### src/rtl/trng_word_reader_if.sv
`default_nettype none
// =====================================================================
// trng_word_reader_if : valid/ready word delivery bus      Rev 1.0
// =====================================================================
interface trng_word_reader_if #(
    parameter int WORD_BYTES = 4
);
    logic [8*WORD_BYTES-1:0] out_data;
    logic                    out_valid;
    logic                    out_ready;

    modport master (
        output out_data,
        output out_valid,
        input  out_ready
    );

    modport slave (
        input  out_data,
        input  out_valid,
        output out_ready
    );
endinterface
`default_nettype wire

### src/rtl/trng_word_reader.sv
`default_nettype none
// =====================================================================
// trng_word_reader : decimates, health-tests and packs trng bytes into
//                    FIFO-buffered words.                  Rev 1.0
// =====================================================================
module trng_word_reader #(
    parameter int WORD_BYTES     = 4,
    parameter int FIFO_DEPTH     = 4,
    parameter int SAMPLE_DIV     = 8,
    parameter int WARMUP_SAMPLES = 2,
    parameter int REP_LIMIT      = 4
) (
    input  wire logic                       clk,
    input  wire logic                       n_reset,
    input  wire logic                       enable,
    input  wire logic [7:0]                 rnd_byte,
    input  wire logic                       fault_clr,
    trng_word_reader_if.master              out_if,
    output logic                            fault,
    output logic [$clog2(FIFO_DEPTH):0]     fifo_level,
    output logic [7:0]                      dropped_cnt
);
    localparam int c_DATA_W = 8 * WORD_BYTES;
    localparam int c_AW     = $clog2(FIFO_DEPTH);
    localparam int c_LVL_W  = c_AW + 1;
    localparam int c_TICK_W = (SAMPLE_DIV > 1) ? $clog2(SAMPLE_DIV) : 1;
    localparam int c_IDX_W  = (WORD_BYTES > 1) ? $clog2(WORD_BYTES) : 1;
    localparam int c_WARM_W = (WARMUP_SAMPLES > 1) ? $clog2(WARMUP_SAMPLES) : 1;
    localparam int c_REP_W  = $clog2(REP_LIMIT + 1);

    localparam logic [c_TICK_W-1:0] c_TICK_LAST = c_TICK_W'(SAMPLE_DIV - 1);
    localparam logic [c_IDX_W-1:0]  c_IDX_LAST  = c_IDX_W'(WORD_BYTES - 1);
    localparam logic [c_WARM_W-1:0] c_WARM_LAST =
        c_WARM_W'((WARMUP_SAMPLES > 0) ? WARMUP_SAMPLES - 1 : 0);
    localparam logic [c_REP_W-1:0]  c_REP_LIMIT = c_REP_W'(REP_LIMIT);
    localparam logic [c_LVL_W-1:0]  c_DEPTH     = c_LVL_W'(FIFO_DEPTH);

    typedef enum logic [1:0] {
        ST_IDLE    = 2'd0,
        ST_WARMUP  = 2'd1,
        ST_COLLECT = 2'd2,
        ST_FAULT   = 2'd3
    } state_t;

    // With no warmup configured the run starts directly in COLLECT.
    localparam state_t c_RUN_ENTRY = (WARMUP_SAMPLES > 0) ? ST_WARMUP : ST_COLLECT;

    state_t                r_state;
    logic [c_TICK_W-1:0]   r_tick;
    logic [c_WARM_W-1:0]   r_warm;
    logic [c_IDX_W-1:0]    r_idx;
    logic [c_DATA_W-1:0]   r_word;
    logic [7:0]            r_prev;
    logic                  r_prev_valid;
    logic [c_REP_W-1:0]    r_rep;

    logic [c_DATA_W-1:0]   r_mem [FIFO_DEPTH];
    logic [c_AW-1:0]       r_wr_ptr;
    logic [c_AW-1:0]       r_rd_ptr;
    logic [c_LVL_W-1:0]    r_level;
    logic [7:0]            r_dropped;

    logic                  w_running;
    logic                  w_sample;
    logic [c_REP_W-1:0]    w_rep_next;
    logic                  w_rep_fire;
    logic                  w_word_done;
    logic                  w_pop;
    logic                  w_push;
    logic                  w_drop;
    logic [c_DATA_W-1:0]   w_next_word;

    assign w_running   = (r_state == ST_WARMUP) || (r_state == ST_COLLECT);
    assign w_sample    = w_running && enable && (r_tick == c_TICK_LAST);
    assign w_rep_next  = (r_prev_valid && (rnd_byte == r_prev)) ? r_rep + 1'b1
                                                                : c_REP_W'(1);
    assign w_rep_fire  = w_sample && (w_rep_next == c_REP_LIMIT);
    assign w_word_done = w_sample && !w_rep_fire && (r_state == ST_COLLECT)
                         && (r_idx == c_IDX_LAST);
    assign w_pop       = out_if.out_valid && out_if.out_ready;
    assign w_push      = w_word_done && ((r_level < c_DEPTH) || w_pop);
    assign w_drop      = w_word_done && !w_push;

    always_comb begin
        w_next_word = r_word;
        w_next_word[8*r_idx +: 8] = rnd_byte;
    end

    // Sequencing, decimation, repetition history and word packing.
    always_ff @(posedge clk) begin
        if (!n_reset) begin
            r_state      <= ST_IDLE;
            r_tick       <= '0;
            r_warm       <= '0;
            r_idx        <= '0;
            r_word       <= '0;
            r_prev       <= '0;
            r_prev_valid <= 1'b0;
            r_rep        <= '0;
        end else begin
            case (r_state)
                ST_IDLE: begin
                    if (enable) begin
                        r_state <= c_RUN_ENTRY;
                        r_tick  <= '0;
                        r_warm  <= '0;
                    end
                end
                ST_WARMUP, ST_COLLECT: begin
                    // Stopping and faulting both discard all in-flight sample state;
                    // clearing the history on fault lets a stuck source re-trip.
                    if (!enable || w_rep_fire) begin
                        r_state      <= enable ? ST_FAULT : ST_IDLE;
                        r_tick       <= '0;
                        r_warm       <= '0;
                        r_idx        <= '0;
                        r_word       <= '0;
                        r_prev_valid <= 1'b0;
                        r_rep        <= '0;
                    end else begin
                        r_tick <= (r_tick == c_TICK_LAST) ? '0 : r_tick + 1'b1;
                        if (w_sample) begin
                            r_prev       <= rnd_byte;
                            r_prev_valid <= 1'b1;
                            r_rep        <= w_rep_next;
                            if (r_state == ST_WARMUP) begin
                                if (r_warm == c_WARM_LAST) begin
                                    r_state <= ST_COLLECT;
                                    r_warm  <= '0;
                                end else begin
                                    r_warm <= r_warm + 1'b1;
                                end
                            end else if (r_idx == c_IDX_LAST) begin
                                r_idx  <= '0;
                                r_word <= '0;
                            end else begin
                                r_idx  <= r_idx + 1'b1;
                                r_word <= w_next_word;
                            end
                        end
                    end
                end
                ST_FAULT: begin
                    if (fault_clr) begin
                        r_state <= enable ? c_RUN_ENTRY : ST_IDLE;
                        r_tick  <= '0;
                        r_warm  <= '0;
                    end
                end
                default: r_state <= ST_IDLE;
            endcase
        end
    end

    always_ff @(posedge clk) begin
        if (w_push) begin
            r_mem[r_wr_ptr] <= w_next_word;
        end
    end

    always_ff @(posedge clk) begin
        if (!n_reset) begin
            r_wr_ptr  <= '0;
            r_rd_ptr  <= '0;
            r_level   <= '0;
            r_dropped <= '0;
        end else if (w_rep_fire) begin
            r_wr_ptr <= '0;
            r_rd_ptr <= '0;
            r_level  <= '0;
        end else begin
            if (w_push) begin
                r_wr_ptr <= r_wr_ptr + 1'b1;
            end
            if (w_pop) begin
                r_rd_ptr <= r_rd_ptr + 1'b1;
            end
            case ({w_push, w_pop})
                2'b10:   r_level <= r_level + 1'b1;
                2'b01:   r_level <= r_level - 1'b1;
                default: r_level <= r_level;
            endcase
            if (w_drop && (r_dropped != 8'hFF)) begin
                r_dropped <= r_dropped + 1'b1;
            end
        end
    end

    assign out_if.out_valid = (r_level != '0);
    assign out_if.out_data  = (r_level != '0) ? r_mem[r_rd_ptr] : '0;
    assign fault            = (r_state == ST_FAULT);
    assign fifo_level       = r_level;
    assign dropped_cnt      = r_dropped;

endmodule
`default_nettype wire
### src/flat_wrapper.sv
// flat-port wrapper written by rule: the top's interface ports become plain ports
module trng_word_reader_flat 
#(
    parameter int WORD_BYTES     = 4,
    parameter int FIFO_DEPTH     = 4,
    parameter int SAMPLE_DIV     = 8,
    parameter int WARMUP_SAMPLES = 2,
    parameter int REP_LIMIT      = 4
)
  (clk, n_reset, enable, rnd_byte, fault_clr, fault, fifo_level, dropped_cnt, out_if_out_data, out_if_out_valid, out_if_out_ready);
  trng_word_reader_if #(.WORD_BYTES(WORD_BYTES)) out_if_i ();
  input  wire logic clk;
  input  wire logic n_reset;
  input  wire logic enable;
  input  wire logic [7:0] rnd_byte;
  input  wire logic fault_clr;
  output logic fault;
  output logic [$clog2(FIFO_DEPTH):0] fifo_level;
  output logic [7:0] dropped_cnt;
  output wire logic [$bits(out_if_i.out_data)-1:0] out_if_out_data;
  output wire logic [$bits(out_if_i.out_valid)-1:0] out_if_out_valid;
  input wire logic [$bits(out_if_i.out_ready)-1:0] out_if_out_ready;
  assign out_if_out_data = out_if_i.out_data;
  assign out_if_out_valid = out_if_i.out_valid;
  assign out_if_i.out_ready = out_if_out_ready;
  trng_word_reader #(.WORD_BYTES(WORD_BYTES), .FIFO_DEPTH(FIFO_DEPTH), .SAMPLE_DIV(SAMPLE_DIV), .WARMUP_SAMPLES(WARMUP_SAMPLES), .REP_LIMIT(REP_LIMIT)) u_core (.clk(clk), .n_reset(n_reset), .enable(enable), .rnd_byte(rnd_byte), .fault_clr(fault_clr), .out_if(out_if_i), .fault(fault), .fifo_level(fifo_level), .dropped_cnt(dropped_cnt));
endmodule
### config.mk
export PLATFORM = asap7
export DESIGN_NAME = trng_word_reader_flat
export DESIGN_NICKNAME = d
export VERILOG_FILES = /design/src/rtl/trng_word_reader_if.sv /design/src/rtl/trng_word_reader.sv /design/src/flat_wrapper.sv
export SDC_FILE = /design/constraint.sdc
export NUM_CORES = 1
export LEC_CHECK = 0
export ABC_CLOCK_PERIOD_IN_PS = 900
export BUFFER_PORTS_ARGS = -buffer_cell BUFx4_ASAP7_75t_R
export CORE_MARGIN = 1.2
export CORE_UTILIZATION = 52
export CORNER = WC
export CTS_BUF_LIST = BUFx8_ASAP7_75t_R BUFx16f_ASAP7_75t_R
export DETAILED_ROUTE_END_ITERATION = 6
export MAX_ROUTING_LAYER = M5
export PLACE_DENSITY = 0.72
export SYNTH_ARGS = -nofsm -noshare
export SYNTH_HDL_FRONTEND = slang
export SYNTH_SLANG_ARGS = --single-unit
### constraint.sdc
# times in ps, capacitances in fF
create_clock -name clk -period 900 [get_ports clk]
set_input_delay 45 -clock clk [delete_from_list [all_inputs] [get_ports clk]]
set_output_delay 45 -clock clk [all_outputs]
set_load 3 [all_outputs]
**Yosys cells after proc, flatten, opt, wreduce, memory -nomap -nowiden**

Memories as Yosys holds them, arrays and structs flattened. A register that Yosys moved wholly into a read port is not among the register bits.
Index checks and enable logic that the tools add are counted.

- Bits in registers: 67
- Bits in writable memories: 128
- Input port bits: 13
- Word-level logic and storage cells: 116
- Memories kept: 1

- Add/sub/neg operators: 10
- Magnitude comparators: 1
- Equal/unequal tests: 16
- Shift-type cells: 2
- Muxes and demuxes: 41
- Bitwise logic cells: 3
- Reduce and logical (&&, ||, !) cells: 30

Memories:

| name | depth | bits a word | rd ports | clocked after Yosys merged registers in | wr ports | RTL line | text |
|---|---|---|---|---|---|---|---|
| u_core.r_mem | 4 | 32 | 1 | 1 | 1 | trng_word_reader.sv:57 | `logic [c_DATA_W-1:0] r_mem [FIFO_DEPTH];` |

Operators with widths:

| kind | count |
|---|---|
| $mux W32 | 5 |
| $neg A5 Y34 | 1 |
| $shift A8 B34 Y32 const A | 1 |
| $shiftx A8 B34 Y32 | 1 |
| $bwmux W32 | 1 |
| $mux W2 | 13 |
| $mux W3 | 7 |
| $logic_and A1 B1 Y1 | 11 |
| $mux W1 | 11 |
| $add A3 B1 Y3 const B | 3 |
| $ne A3 B1 Y1 const B | 3 |
| $pmux W3 S3 | 1 |
| $add A8 B1 Y8 const B | 1 |
| $eq A2 B2 Y1 const B | 4 |
| $eq A8 B8 Y1 | 1 |
| $ne A8 B8 Y1 const B | 1 |
| $add A2 B1 Y2 const B | 3 |
| $eq A3 B3 Y1 const B | 2 |
| $ne A2 B2 Y1 const B | 3 |
| $pmux W2 S3 | 1 |
| $pmux W3 S2 | 1 |
| $reduce_and A2 Y1 | 3 |
| $reduce_and A3 Y1 | 2 |
| $reduce_and A5 Y1 | 1 |
| other kinds (13) | 22 |

**Longest topological paths before layout**

Gate-level depths: netlist (run 1).

- Word-level depth: 14
- Mapped depth: 10
- Mapped depth without buffers: 6

**Worst setup path before layout (run 1)**

Ideal clock, no wire load.

- Path type: register to register
- Start: reg u_core.r_rep[0]
- End: mem u_core.r_mem[0][16] (netlist name)
- Arrival time: 474.5 ps
- Data required time: 871.9 ps
- Slack: 397.3 ps
- Cell stages (with the launch flop): 9
- Path buffers: 2
- Clock period less this slack: 502.7 ps
- Cell sequence: DFFHQNx1 OR2x2 OR5x1 OR4x1 AND5x1 BUFx3 BUFx4f NOR2x1 AO21x2

- Word-level cells in the longest chain between the ends: 11

RTL lines:

| element | RTL line | text |
|---|---|---|
| from (decl) | trng_word_reader.sv:55 | `logic [c_REP_W-1:0] r_rep;` |
| from (signal assigned) | trng_word_reader.sv:125 | `r_rep <= w_rep_next;` |
| $add A3 B1 Y3 | trng_word_reader.sv:75 | `assign w_rep_next = (r_prev_valid && (rnd_byte == r_prev)) ? r_rep + 1'b1` |
| $mux W3 | trng_word_reader.sv:75 |  |
| $eq A3 B3 Y1 | trng_word_reader.sv:77 | `assign w_rep_fire = w_sample && (w_rep_next == c_REP_LIMIT);` |
| $logic_and A1 B1 Y1 | trng_word_reader.sv:77 |  |
| $logic_not A1 Y1 | trng_word_reader.sv:78 | `assign w_word_done = w_sample && !w_rep_fire && (r_state == ST_COLLECT)` |
| $logic_and A1 B1 Y1 (2 in series) | trng_word_reader.sv:78 |  |
| $logic_and A1 B1 Y1 | trng_word_reader.sv:79 | `&& (r_idx == c_IDX_LAST);` |
| $logic_and A1 B1 Y1 | trng_word_reader.sv:81 | `assign w_push = w_word_done && ((r_level < c_DEPTH) \|\| w_pop);` |
| $mux W1 | trng_word_reader.sv:156 | `if (w_push) begin` |
| $mux W1 (not written as such) | trng_word_reader.sv:157 | `r_mem[r_wr_ptr] <= w_next_word;` |
| to (decl) | trng_word_reader.sv:57 |  |

Every way passes these cells.

==> results.sh, run 1 <==
export IMPL_status="completed"
export IMPL_p_per_area_mw_per_mm2=3660
export IMPL_syn2layout_area_growth_pct=5.39
export IMPL_startpoint_type="flip-flop"
export IMPL_tightestPinTransition_ps=263
export IMPL_crit_fanout=54
export IMPL_max_stage_delay_ps=201
export IMPL_grt_pass1_vias=7957
export IMPL_crit_family="flip-flops"
export IMPL_synth_cell_type_count=39
export IMPL_wl_um=2530
export IMPL_synth_compound_area_share=0.250
export IMPL_final_nets=1127
export IMPL_synthCells=1142
export IMPL_drc_errors=0
export IMPL_timing_worst_setup_path_type="reg -> out"
export IMPL_finalCriticalPeriod_ps=669
export IMPL_synth_flop_cell="DFFHQNx1"
export IMPL_cts_root_buffer="BUFx8"
export IMPL_grt_pass1_wl_um=4020
export IMPL_drtIter0Drc=265
export IMPL_synth_simple_gate_area_share=0.239
export IMPL_dieArea_sq_um=366
export IMPL_tritoncts="done"
export IMPL_layout_commonest_cell="NAND2x1"
export IMPL_pwr_share_clk=0.358
export IMPL_final_cell_area_sq_um=154
export IMPL_n_fill_cell=1432
export IMPL_grt_overflow=0
export IMPL_setup_worst_path_end_class="output port"
export IMPL_via_count=9103
export IMPL_drive_above_1_share=0.387
export IMPL_vdd_drop_max_v=0.00194
export IMPL_cp_required_ps=855
export IMPL_critPathBufInv=2
export IMPL_antenna_cells=0
export IMPL_cts_setup_buffers=0
export IMPL_synth_area_sq_um=146
export IMPL_slowest_stage="DFFHQNx3"
export IMPL_h_tree_depth=4
export IMPL_p_sw_frac=0.284
export IMPL_crit_arrival_ps=624
export IMPL_stdcell_count=1249
export IMPL_synth_comb_area_leader="compound AO/OA/AOI/OAI gates"
export IMPL_synth_warnings=1
export IMPL_hold_start="rnd_byte[4]"
export IMPL_final_hold_violation_count=0
export IMPL_fmax_mhz=1500
export IMPL_async_reset_ff_frac=0
export IMPL_fin_crit_sh=0.743
export IMPL_die_x_um=19.1
export IMPL_grt_start_max_net_pins=55
export IMPL_min_path_type="in -> reg"
export IMPL_slew_headroom=0.178
export IMPL_drtAntennaViolNets=0
export IMPL_drv_slew=0
export IMPL_io_pins=58
export IMPL_via_per_inst=7.29
export IMPL_synth_net_count=1155
export IMPL_finalWeightedCongestion=0.599
export IMPL_max_clock_path_buffers=2
export IMPL_hpwl_um=1620
export IMPL_synth_seq_cells=197
export IMPL_clkLatencyLatePin_ps=114
export IMPL_syn_area_per_cell_sq_um=0.128
export IMPL_clk_pin_slew_worst_paths_ps=22
export IMPL_reg2reg_from="u_core.r_idx[1]"
export IMPL_grt_use_total=0.109
export IMPL_finalSetupViolCount=0
export IMPL_synth_adder_area_share=0
export IMPL_skew_ps=9.28
export IMPL_numCtsBuffers=17
export IMPL_cts_sinks=197
export IMPL_synth_xor_area_frac=0.0129
export IMPL_dpl_cell_count=1215
export IMPL_power_switching_mw=0.160
export IMPL_rows=61
export IMPL_p_int_mw=0.401
export IMPL_path_cells="BUFx5 > NAND2x1 > OA211x2 > OA21x2 > BUFx4"
export IMPL_layout_common_cells="226 x NAND2x1, 196 x DFFHQNx1, 148 x OA21x2, 103 x OA211x2, 90 x INVx1"
export IMPL_placed_area_sq_um=145
export IMPL_rsz0062_at_grt="no"
export IMPL_chipHeight_um=19.1
export IMPL_port_buffer_count=57
export IMPL_first_pass_iters=3
export IMPL_power_frac_comb=0.218
export IMPL_ys_seq_area_frac=0.394
export IMPL_cap_violations=0
export IMPL_leakage_nw=2170
export IMPL_design_core_area_sq_um=275
export IMPL_routedWlPerCell_um=2.03
export IMPL_finalSetupTns_ps=0
export IMPL_power_frac_seq=0.424
export IMPL_initial_utilization=0.530
[cell families after synthesis]
kind of cell,after synthesis
AO/OA/AOI/OAI,340
buffers and inverters,210
AND/OR/NAND/NOR,384
flip-flops,197
XOR/XNOR,11
[worst register-to-register path: cells and delay by family, from the launching register on]
kind	cells	stage delay, ps
AO/OA/AOI/OAI	1	35
buffers and inverters	1	91
flip-flops	1	120
AND/OR/NAND/NOR	5	372
[per-stage QoR]
step | total power [mW] | util | hold WS, ps | worst slack (ps)
2_1_floorplan | 0.367 | - | 62.6 | 397
3_3_place_gp | 0.367 | 0.528 | 84.3 | 274
3_5_place_dp | 0.368 | 0.528 | 83.9 | 265
4_1_cts | 0.565 | 0.559 | 3.04 | 231
5_1_grt | 0.578 | 0.559 | 3.48 | 205
6_report | 0.562 | 0.559 | 6.16 | 231
[power by group through the flow]
stage          logic (mW)  registers [mW]  clock network [mW]
2_1_floorplan       0.125           0.242                   0
3_3_place_gp        0.122           0.245                   0
3_5_place_dp        0.122           0.245                   0
4_1_cts             0.123           0.239               0.203
5_1_grt             0.129           0.239               0.210
6_report            0.123           0.239               0.201
[Yosys cell counts, types with 3 or more instances]
library cell | count | share of area
OR3x1 | 13 | 0.0078
AO21x2 | 17 | 0.012
BUFx6f | 27 | 0.027
OR4x1 | 9 | 0.0063
OA211x2 | 103 | 0.082
DFFHQNx1 | 197 | 0.39
OA21x2 | 148 | 0.10
OR5x1 | 11 | 0.0088
AND4x1 | 3 | 0.0021
NOR2x1 | 50 | 0.030
OAI21x1 | 10 | 0.0080
NAND2x1 | 226 | 0.14
XNOR2x1 | 8 | 0.0096
OR2x2 | 9 | 0.0054
AND3x1 | 11 | 0.0066
AO21x1 | 45 | 0.027
AND5x1 | 3 | 0.0024
INVx1 | 90 | 0.027
BUFx3 | 19 | 0.011
AOI21x1 | 10 | 0.0080
AND2x2 | 39 | 0.023
BUFx4f | 4 | 0.0032
NAND3x1 | 3 | 0.0033
BUFx2 | 69 | 0.035
[per-layer routing]
| layer | global-route usage | up-vias | wire length (um) |
|---|---|---|---|
| M6 | - | 0 | 0 |
| M7 | - | - | 0 |
| M4 | 0.0198 | 46 | 174 |
| M1 | - | 3709 | - |
| M5 | 0.0185 | 0 | 47 |
| M3 | 0.163 | 337 | 1200 |
| M2 | 0.208 | 5011 | 1110 |
[what timing repair did]
item                      4_1_cts  5_1_grt
gates resized for setup         0        0
hold buffers                    2        0
hold endpoints to repair        5        0
[layout make-up]
cell class | instances | area [sq um] | share of cell area
Clock buffer | 19 | 5.66 | 0.0368
Clock inverter | 13 | 2.61 | 0.0170
Inverter | 90 | 3.94 | 0.0256
Multi-Input combinational cell | 735 | 73.1 | 0.476
Sequential cell | 197 | 57.5 | 0.374
Tap cell | 122 | 3.56 | 0.0232
Timing Repair Buffer | 73 | 7.22 | 0.0470
[worst paths after layout]
check,to,slack [ps],cells after the start
setup / recovery,out_if_out_data[14],231,5
hold / removal,u_core.r_prev[4],6,2
setup reg to reg,u_core.r_mem[3][1],260,7
hold reg to reg,u_core.r_word[26],85,1
[sequential cells by signal (all words and copies together), names as in the netlist, named ones only]
name	flops
u_core.r_tick	3
u_core.fifo_level	3
u_core.r_state	2
u_core.r_word	32
u_core.r_wr_ptr	2
u_core.r_warm	1
u_core.r_prev	8
u_core.r_rd_ptr	2
u_core.dropped_cnt	8
u_core.r_mem	128
u_core.r_rep	3
u_core.r_idx	2
u_core.r_prev_valid	1
Note: power is estimated with default switching activity, not from simulation.
==> run 2: changes to the inputs <==
- ABC_CLOCK_PERIOD_IN_PS: 900 -> 590
- PLACE_DENSITY: 0.72 -> 0.74
- clock period: 900 -> 590 ps (I/O delays scaled with it)
==> results.sh, run 2 (synthesis results as in run 1) <==
export IMPL_grt_use_total=0.111
export IMPL_max_stage_delay_ps=153
export IMPL_fin_ws_ps=26.8
export IMPL_largestRegisters="u_core.r_mem (128), u_core.r_word (32)"
export IMPL_cts_resized=0
export IMPL_dr_wl_m4_um=177
export IMPL_finalCriticalPeriod_ps=563
export IMPL_wl_m2_um=1100
export IMPL_layout_commonest_cell="NAND2x1"
export IMPL_path_cells="BUFx3 > NAND2x1 > OA211x2 > OA21x2 > BUFx4"
export IMPL_dieArea_sq_um=366
export IMPL_critPathBufInv=2
export IMPL_cp_required_ps=561
export IMPL_rsz0062_at_grt="no"
export IMPL_crit_arrival_ps=534
export IMPL_port_buffer_count=57
export IMPL_startpoint_type="flip-flop"
export IMPL_crit_fanout=26
export IMPL_die_x_um=19.1
export IMPL_grt_overflow=0
export IMPL_fmax_mhz=1780
export IMPL_layout_common_cells="226 x NAND2x1, 196 x DFFHQNx1, 148 x OA21x2, 103 x OA211x2, 90 x INVx1"
export IMPL_via_per_inst=7.30
export IMPL_routedWlPerCell_um=2.02
export IMPL_initial_utilization=0.530
export IMPL_cts_sinks=197
export IMPL_drive_above_1_share=0.400
export IMPL_hpwl_um=1650
export IMPL_syn2layout_area_growth_pct=6.85
export IMPL_io_pins=58
export IMPL_crit_family="flip-flops"
export IMPL_first_pass_iters=3
export IMPL_design_core_area_sq_um=275
export IMPL_leakage_nw=2230
export IMPL_largest_reg_flops=128
export IMPL_rows=61
export IMPL_cts_root_buffer="BUFx8"
export IMPL_regArea_sq_um=57.5
export IMPL_routed_wl_m3_um=1240
export IMPL_n_fill_cell=1408
export IMPL_finalSetupViolCount=0
export IMPL_max_clock_path_buffers=2
export IMPL_p_per_area_mw_per_mm2=5610
export IMPL_finalWeightedCongestion=0.583
export IMPL_clk_pin_slew_worst_paths_ps=22
export IMPL_numCtsBuffers=17
export IMPL_drv_slew=0
export IMPL_drtAntennaViolNets=0
export IMPL_grt_pass1_wl_um=4090
export IMPL_setup_worst_path_end_class="output port"
export IMPL_fin_crit_sh=0.955
export IMPL_h_tree_depth=4
export IMPL_regMostFlops="u_core.r_mem"
export IMPL_multi_input_area_sq_um=73.1
export IMPL_min_path_type="in -> reg"
export IMPL_tightestPinTransition_ps=231
export IMPL_wl_um=2570
export IMPL_place_ws_ps=56.6
export IMPL_chipHeight_um=19.1
export IMPL_cap_violations=0
export IMPL_timing_worst_setup_path_type="reg -> out"
export IMPL_drtIter0Drc=230
export IMPL_vdd_drop_max_v=0.00303
export IMPL_clkLatencyLatePin_ps=115
export IMPL_status="completed"
export IMPL_finalSetupTns_ps=0
export IMPL_final_nets=1153
export IMPL_final_cell_area_sq_um=156
export IMPL_via_count=9295
export IMPL_slew_headroom=0.280
export IMPL_grt_pass1_vias=8371
export IMPL_placed_area_sq_um=147
export IMPL_drc_errors=0
export IMPL_hold_worst_slack_ps=10.8
export IMPL_skew_ps=10.4
export IMPL_tritoncts="done"
export IMPL_antenna_cells=0
export IMPL_grt_start_max_net_pins=50
export IMPL_final_hold_violation_count=0
export IMPL_slowest_stage="DFFHQNx3"
## run 2: what timing repair did
action / 4_1_cts / 5_1_grt
hold buffers: 12 / 0
endpoints found under the hold margin: 17 / 0
setup buffers: 0 / 0
## run 2: layer usage
layer,up-vias,part of all wire,track usage
M1,3762,-,-
M2,5137,0.43,0.205
M3,346,0.48,0.170
M4,50,0.069,0.0194
M5,0,0.019,0.0190
M6,0,0,-
M7,-,0,-
## run 2: final timing paths
path / slack, ps / cells after the start / from / end
max: 27 / 5 / flip-flop / out_if_out_data[25]
min: 11 / 3 / n_reset / u_core.dropped_cnt[0]
max reg2reg: 52 / 7 / u_core.r_state[0] / u_core.r_mem[0][18]
min reg2reg: 84 / 1 / u_core.dropped_cnt[7] / u_core.dropped_cnt[7]
## run 2: where the power goes
group	leakage, nW	internal [mW]	switching [mW]
combinational	1490	0.0975	0.0931
clock	157	0.185	0.135
sequential	587	0.345	0.0164
total	2230	0.627	0.245
## run 2: stage by stage
stage | power (mW) | utilization | cells
2_1_floorplan | 0.558 | - | 1142
3_3_place_gp | 0.561 | 0.534 | 1231
3_5_place_dp | 0.562 | 0.534 | 1231
4_1_cts | 0.877 | 0.567 | 1273
5_1_grt | 0.897 | 0.567 | 1273
6_report | 0.874 | 0.567 | 1273
## run 2: worst reg2reg max path, delay by kind of cell (launching register included)
kind | cells | stage delay (ps)
AOI/OAI and AO/OA | 1 | 42
xor gates and xnor gates | 1 | 61
buffers and inverters | 2 | 127
DFF | 1 | 115
and+or+nand+nor | 3 | 182
## run 2: layout make-up
class	count	share of cell area
Inverter	90	0.0253
Multi-Input combinational cell	735	0.470
Timing Repair Buffer	99	0.0608
Sequential cell	197	0.369
Clock buffer	20	0.0393
Clock inverter	10	0.0130
Tap cell	122	0.0228
==> run 3: changes to the inputs <==
- ABC_CLOCK_PERIOD_IN_PS: 590 -> 670
- PLACE_DENSITY: 0.74 -> 0.7
- clock period: 590 -> 670 ps (I/O delays scaled with it)
==> results.sh, run 3 (synthesis results as in run 1) <==
export IMPL_status="completed"
export IMPL_grt_start_max_net_pins=66
export IMPL_final_nets=1141
export IMPL_cts_sinks=197
export IMPL_routedWlPerCell_um=2.03
export IMPL_cp_num_cells=5
export IMPL_grt_use_total=0.113
export IMPL_finalWeightedCongestion=0.601
export IMPL_finalSetupTns_ps=0
export IMPL_cap_violations=0
export IMPL_initial_utilization=0.530
export IMPL_drtAntennaViolNets=0
export IMPL_reg2reg_from="u_core.r_state[1]"
export IMPL_port_buffer_count=57
export IMPL_via_per_inst=7.35
export IMPL_grt_pass1_wl_um=4140
export IMPL_largest_reg_flops=128
export IMPL_crit_family="flip-flops"
export IMPL_finalSetupViolCount=0
export IMPL_p_per_area_mw_per_mm2=4920
export IMPL_cts_setup_buffers=0
export IMPL_final_hold_violation_count=0
export IMPL_power_mw=0.757
export IMPL_setup_worst_path_end_class="output port"
export IMPL_rsz0062_at_grt="no"
export IMPL_max_clock_path_buffers=2
export IMPL_drive_above_1_share=0.394
export IMPL_grt_pass1_vias=8357
export IMPL_io_pins=58
export IMPL_layout_commonest_cell="NAND2x1"
export IMPL_wl_um=2570
export IMPL_chipHeight_um=19.1
export IMPL_clk_pin_slew_worst_paths_ps=21
export IMPL_n_fill_cell=1413
export IMPL_tightestPinTransition_ps=229
export IMPL_hold_depth=3
export IMPL_path_cells="BUFx5 > NAND2x1 > OA211x2 > OA21x2 > BUFx4"
export IMPL_crit_arrival_ps=578
export IMPL_skew_ps=9.23
export IMPL_finalCriticalPeriod_ps=611
export IMPL_crit_fanout=40
export IMPL_tritoncts="done"
export IMPL_cts_root_buffer="BUFx8"
export IMPL_clkLatencyLatePin_ps=114
export IMPL_fin_crit_sh=0.913
export IMPL_drtIter0Drc=235
export IMPL_antenna_cells=0
export IMPL_regMostFlops="u_core.r_mem"
export IMPL_drv_slew=0
export IMPL_timing_worst_setup_path_type="reg -> out"
export IMPL_critPathBufInv=2
export IMPL_slowest_stage="DFFHQNx3"
export IMPL_design_core_area_sq_um=275
export IMPL_drc_errors=0
export IMPL_syn2layout_area_growth_pct=5.71
export IMPL_r2r_slack_ps=85
export IMPL_dieArea_sq_um=366
export IMPL_fmax_mhz=1640
export IMPL_h_tree_depth=4
export IMPL_numCtsBuffers=17
export IMPL_max_stage_delay_ps=184
export IMPL_largestRegisters="u_core.r_mem (128), u_core.r_word (32)"
export IMPL_min_path_type="in -> reg"
export IMPL_startpoint_type="flip-flop"
export IMPL_vdd_drop_max_v=0.00253
export IMPL_via_count=9283
export IMPL_die_x_um=19.1
export IMPL_layout_common_cells="226 x NAND2x1, 196 x DFFHQNx1, 148 x OA21x2, 103 x OA211x2, 91 x INVx1"
export IMPL_rows=61
export IMPL_hold_start="enable"
export IMPL_first_pass_iters=4
export IMPL_leakage_nw=2200
export IMPL_rr_worst_depth=7
export IMPL_hpwl_um=1640
export IMPL_cp_required_ps=637
export IMPL_grt_overflow=0
export IMPL_slew_headroom=0.283
run 3: cell count changes in the layout (fill, tap and decap cells not counted):
cell          change
BUFx16f           -1
BUFx2             -9
BUFx3             -2
BUFx6f            -1
BUFx8             +1
CKINVDCx10        -1
CKINVDCx5p33      +1
CKINVDCx6p67      -2
INVx1             +1
INVx2             +2
INVx3             +2
INVx6             -1
run 3: area by class of cell:
| cell class | count | area, sq um | area share |
|---|---|---|---|
| clock inverters | 12 | 1.49 | 0.00965 |
| flip-flops and latches | 197 | 57.5 | 0.373 |
| clock buffers | 20 | 5.98 | 0.0388 |
| multi-input cells | 735 | 73.1 | 0.475 |
| inverters | 90 | 3.94 | 0.0256 |
| repair buffers | 87 | 8.49 | 0.0551 |
| well taps | 122 | 3.56 | 0.0231 |
run 3: what timing repair did:
action | CTS | global route
endpoints found under the hold margin | 16 | 0
resized for setup | 0 | 0
hold buffers | 11 | 0
run 3: final timing paths:
check,endpoint
worst min register to register,u_core.r_word[29]
worst max register to register,u_core.r_mem[3][9]
worst min-delay path,u_core.r_tick[1]
worst max-delay path,out_if_out_data[7]
run 3: power breakdown:
| group | total (mW) | leakage, nW | internal (mW) | switching, mW |
|---|---|---|---|---|
| clock | 0.272 | 148 | 0.157 | 0.115 |
| sequential | 0.320 | 587 | 0.304 | 0.0163 |
| combinational | 0.165 | 1470 | 0.0837 | 0.0797 |
run 3: metal layers:
layer	vias to the layer above	GRT usage	routed length, um
M7	-	-	0
M5	0	0.0194	52
M3	358	0.172	1240
M1	3739	-	-
M4	62	0.0194	171
M6	0	-	0
M2	5124	0.212	1110
run 3: worst reg2reg max path, delay by kind of cell (launching register included):
kind,cells,stage delay [ps]
AND/OR/NAND/NOR,4,248
AO/OA/AOI/OAI,1,38
flip-flops,1,126
buffers and inverters,2,149
run 3: metrics by stage:
stage	hold slack [ps]	area (sq um)	setup WS (ps)	utilization	instances
CTS	1.32	154	53.6	0.561	1263
global route	1.23	154	34.4	0.561	1263
global placement	84.2	146	103	0.531	1220
detailed placement	84.2	146	95.1	0.531	1220
finish	6.90	154	58.6	0.561	1263
floorplan	51.1	146	167	-	1142
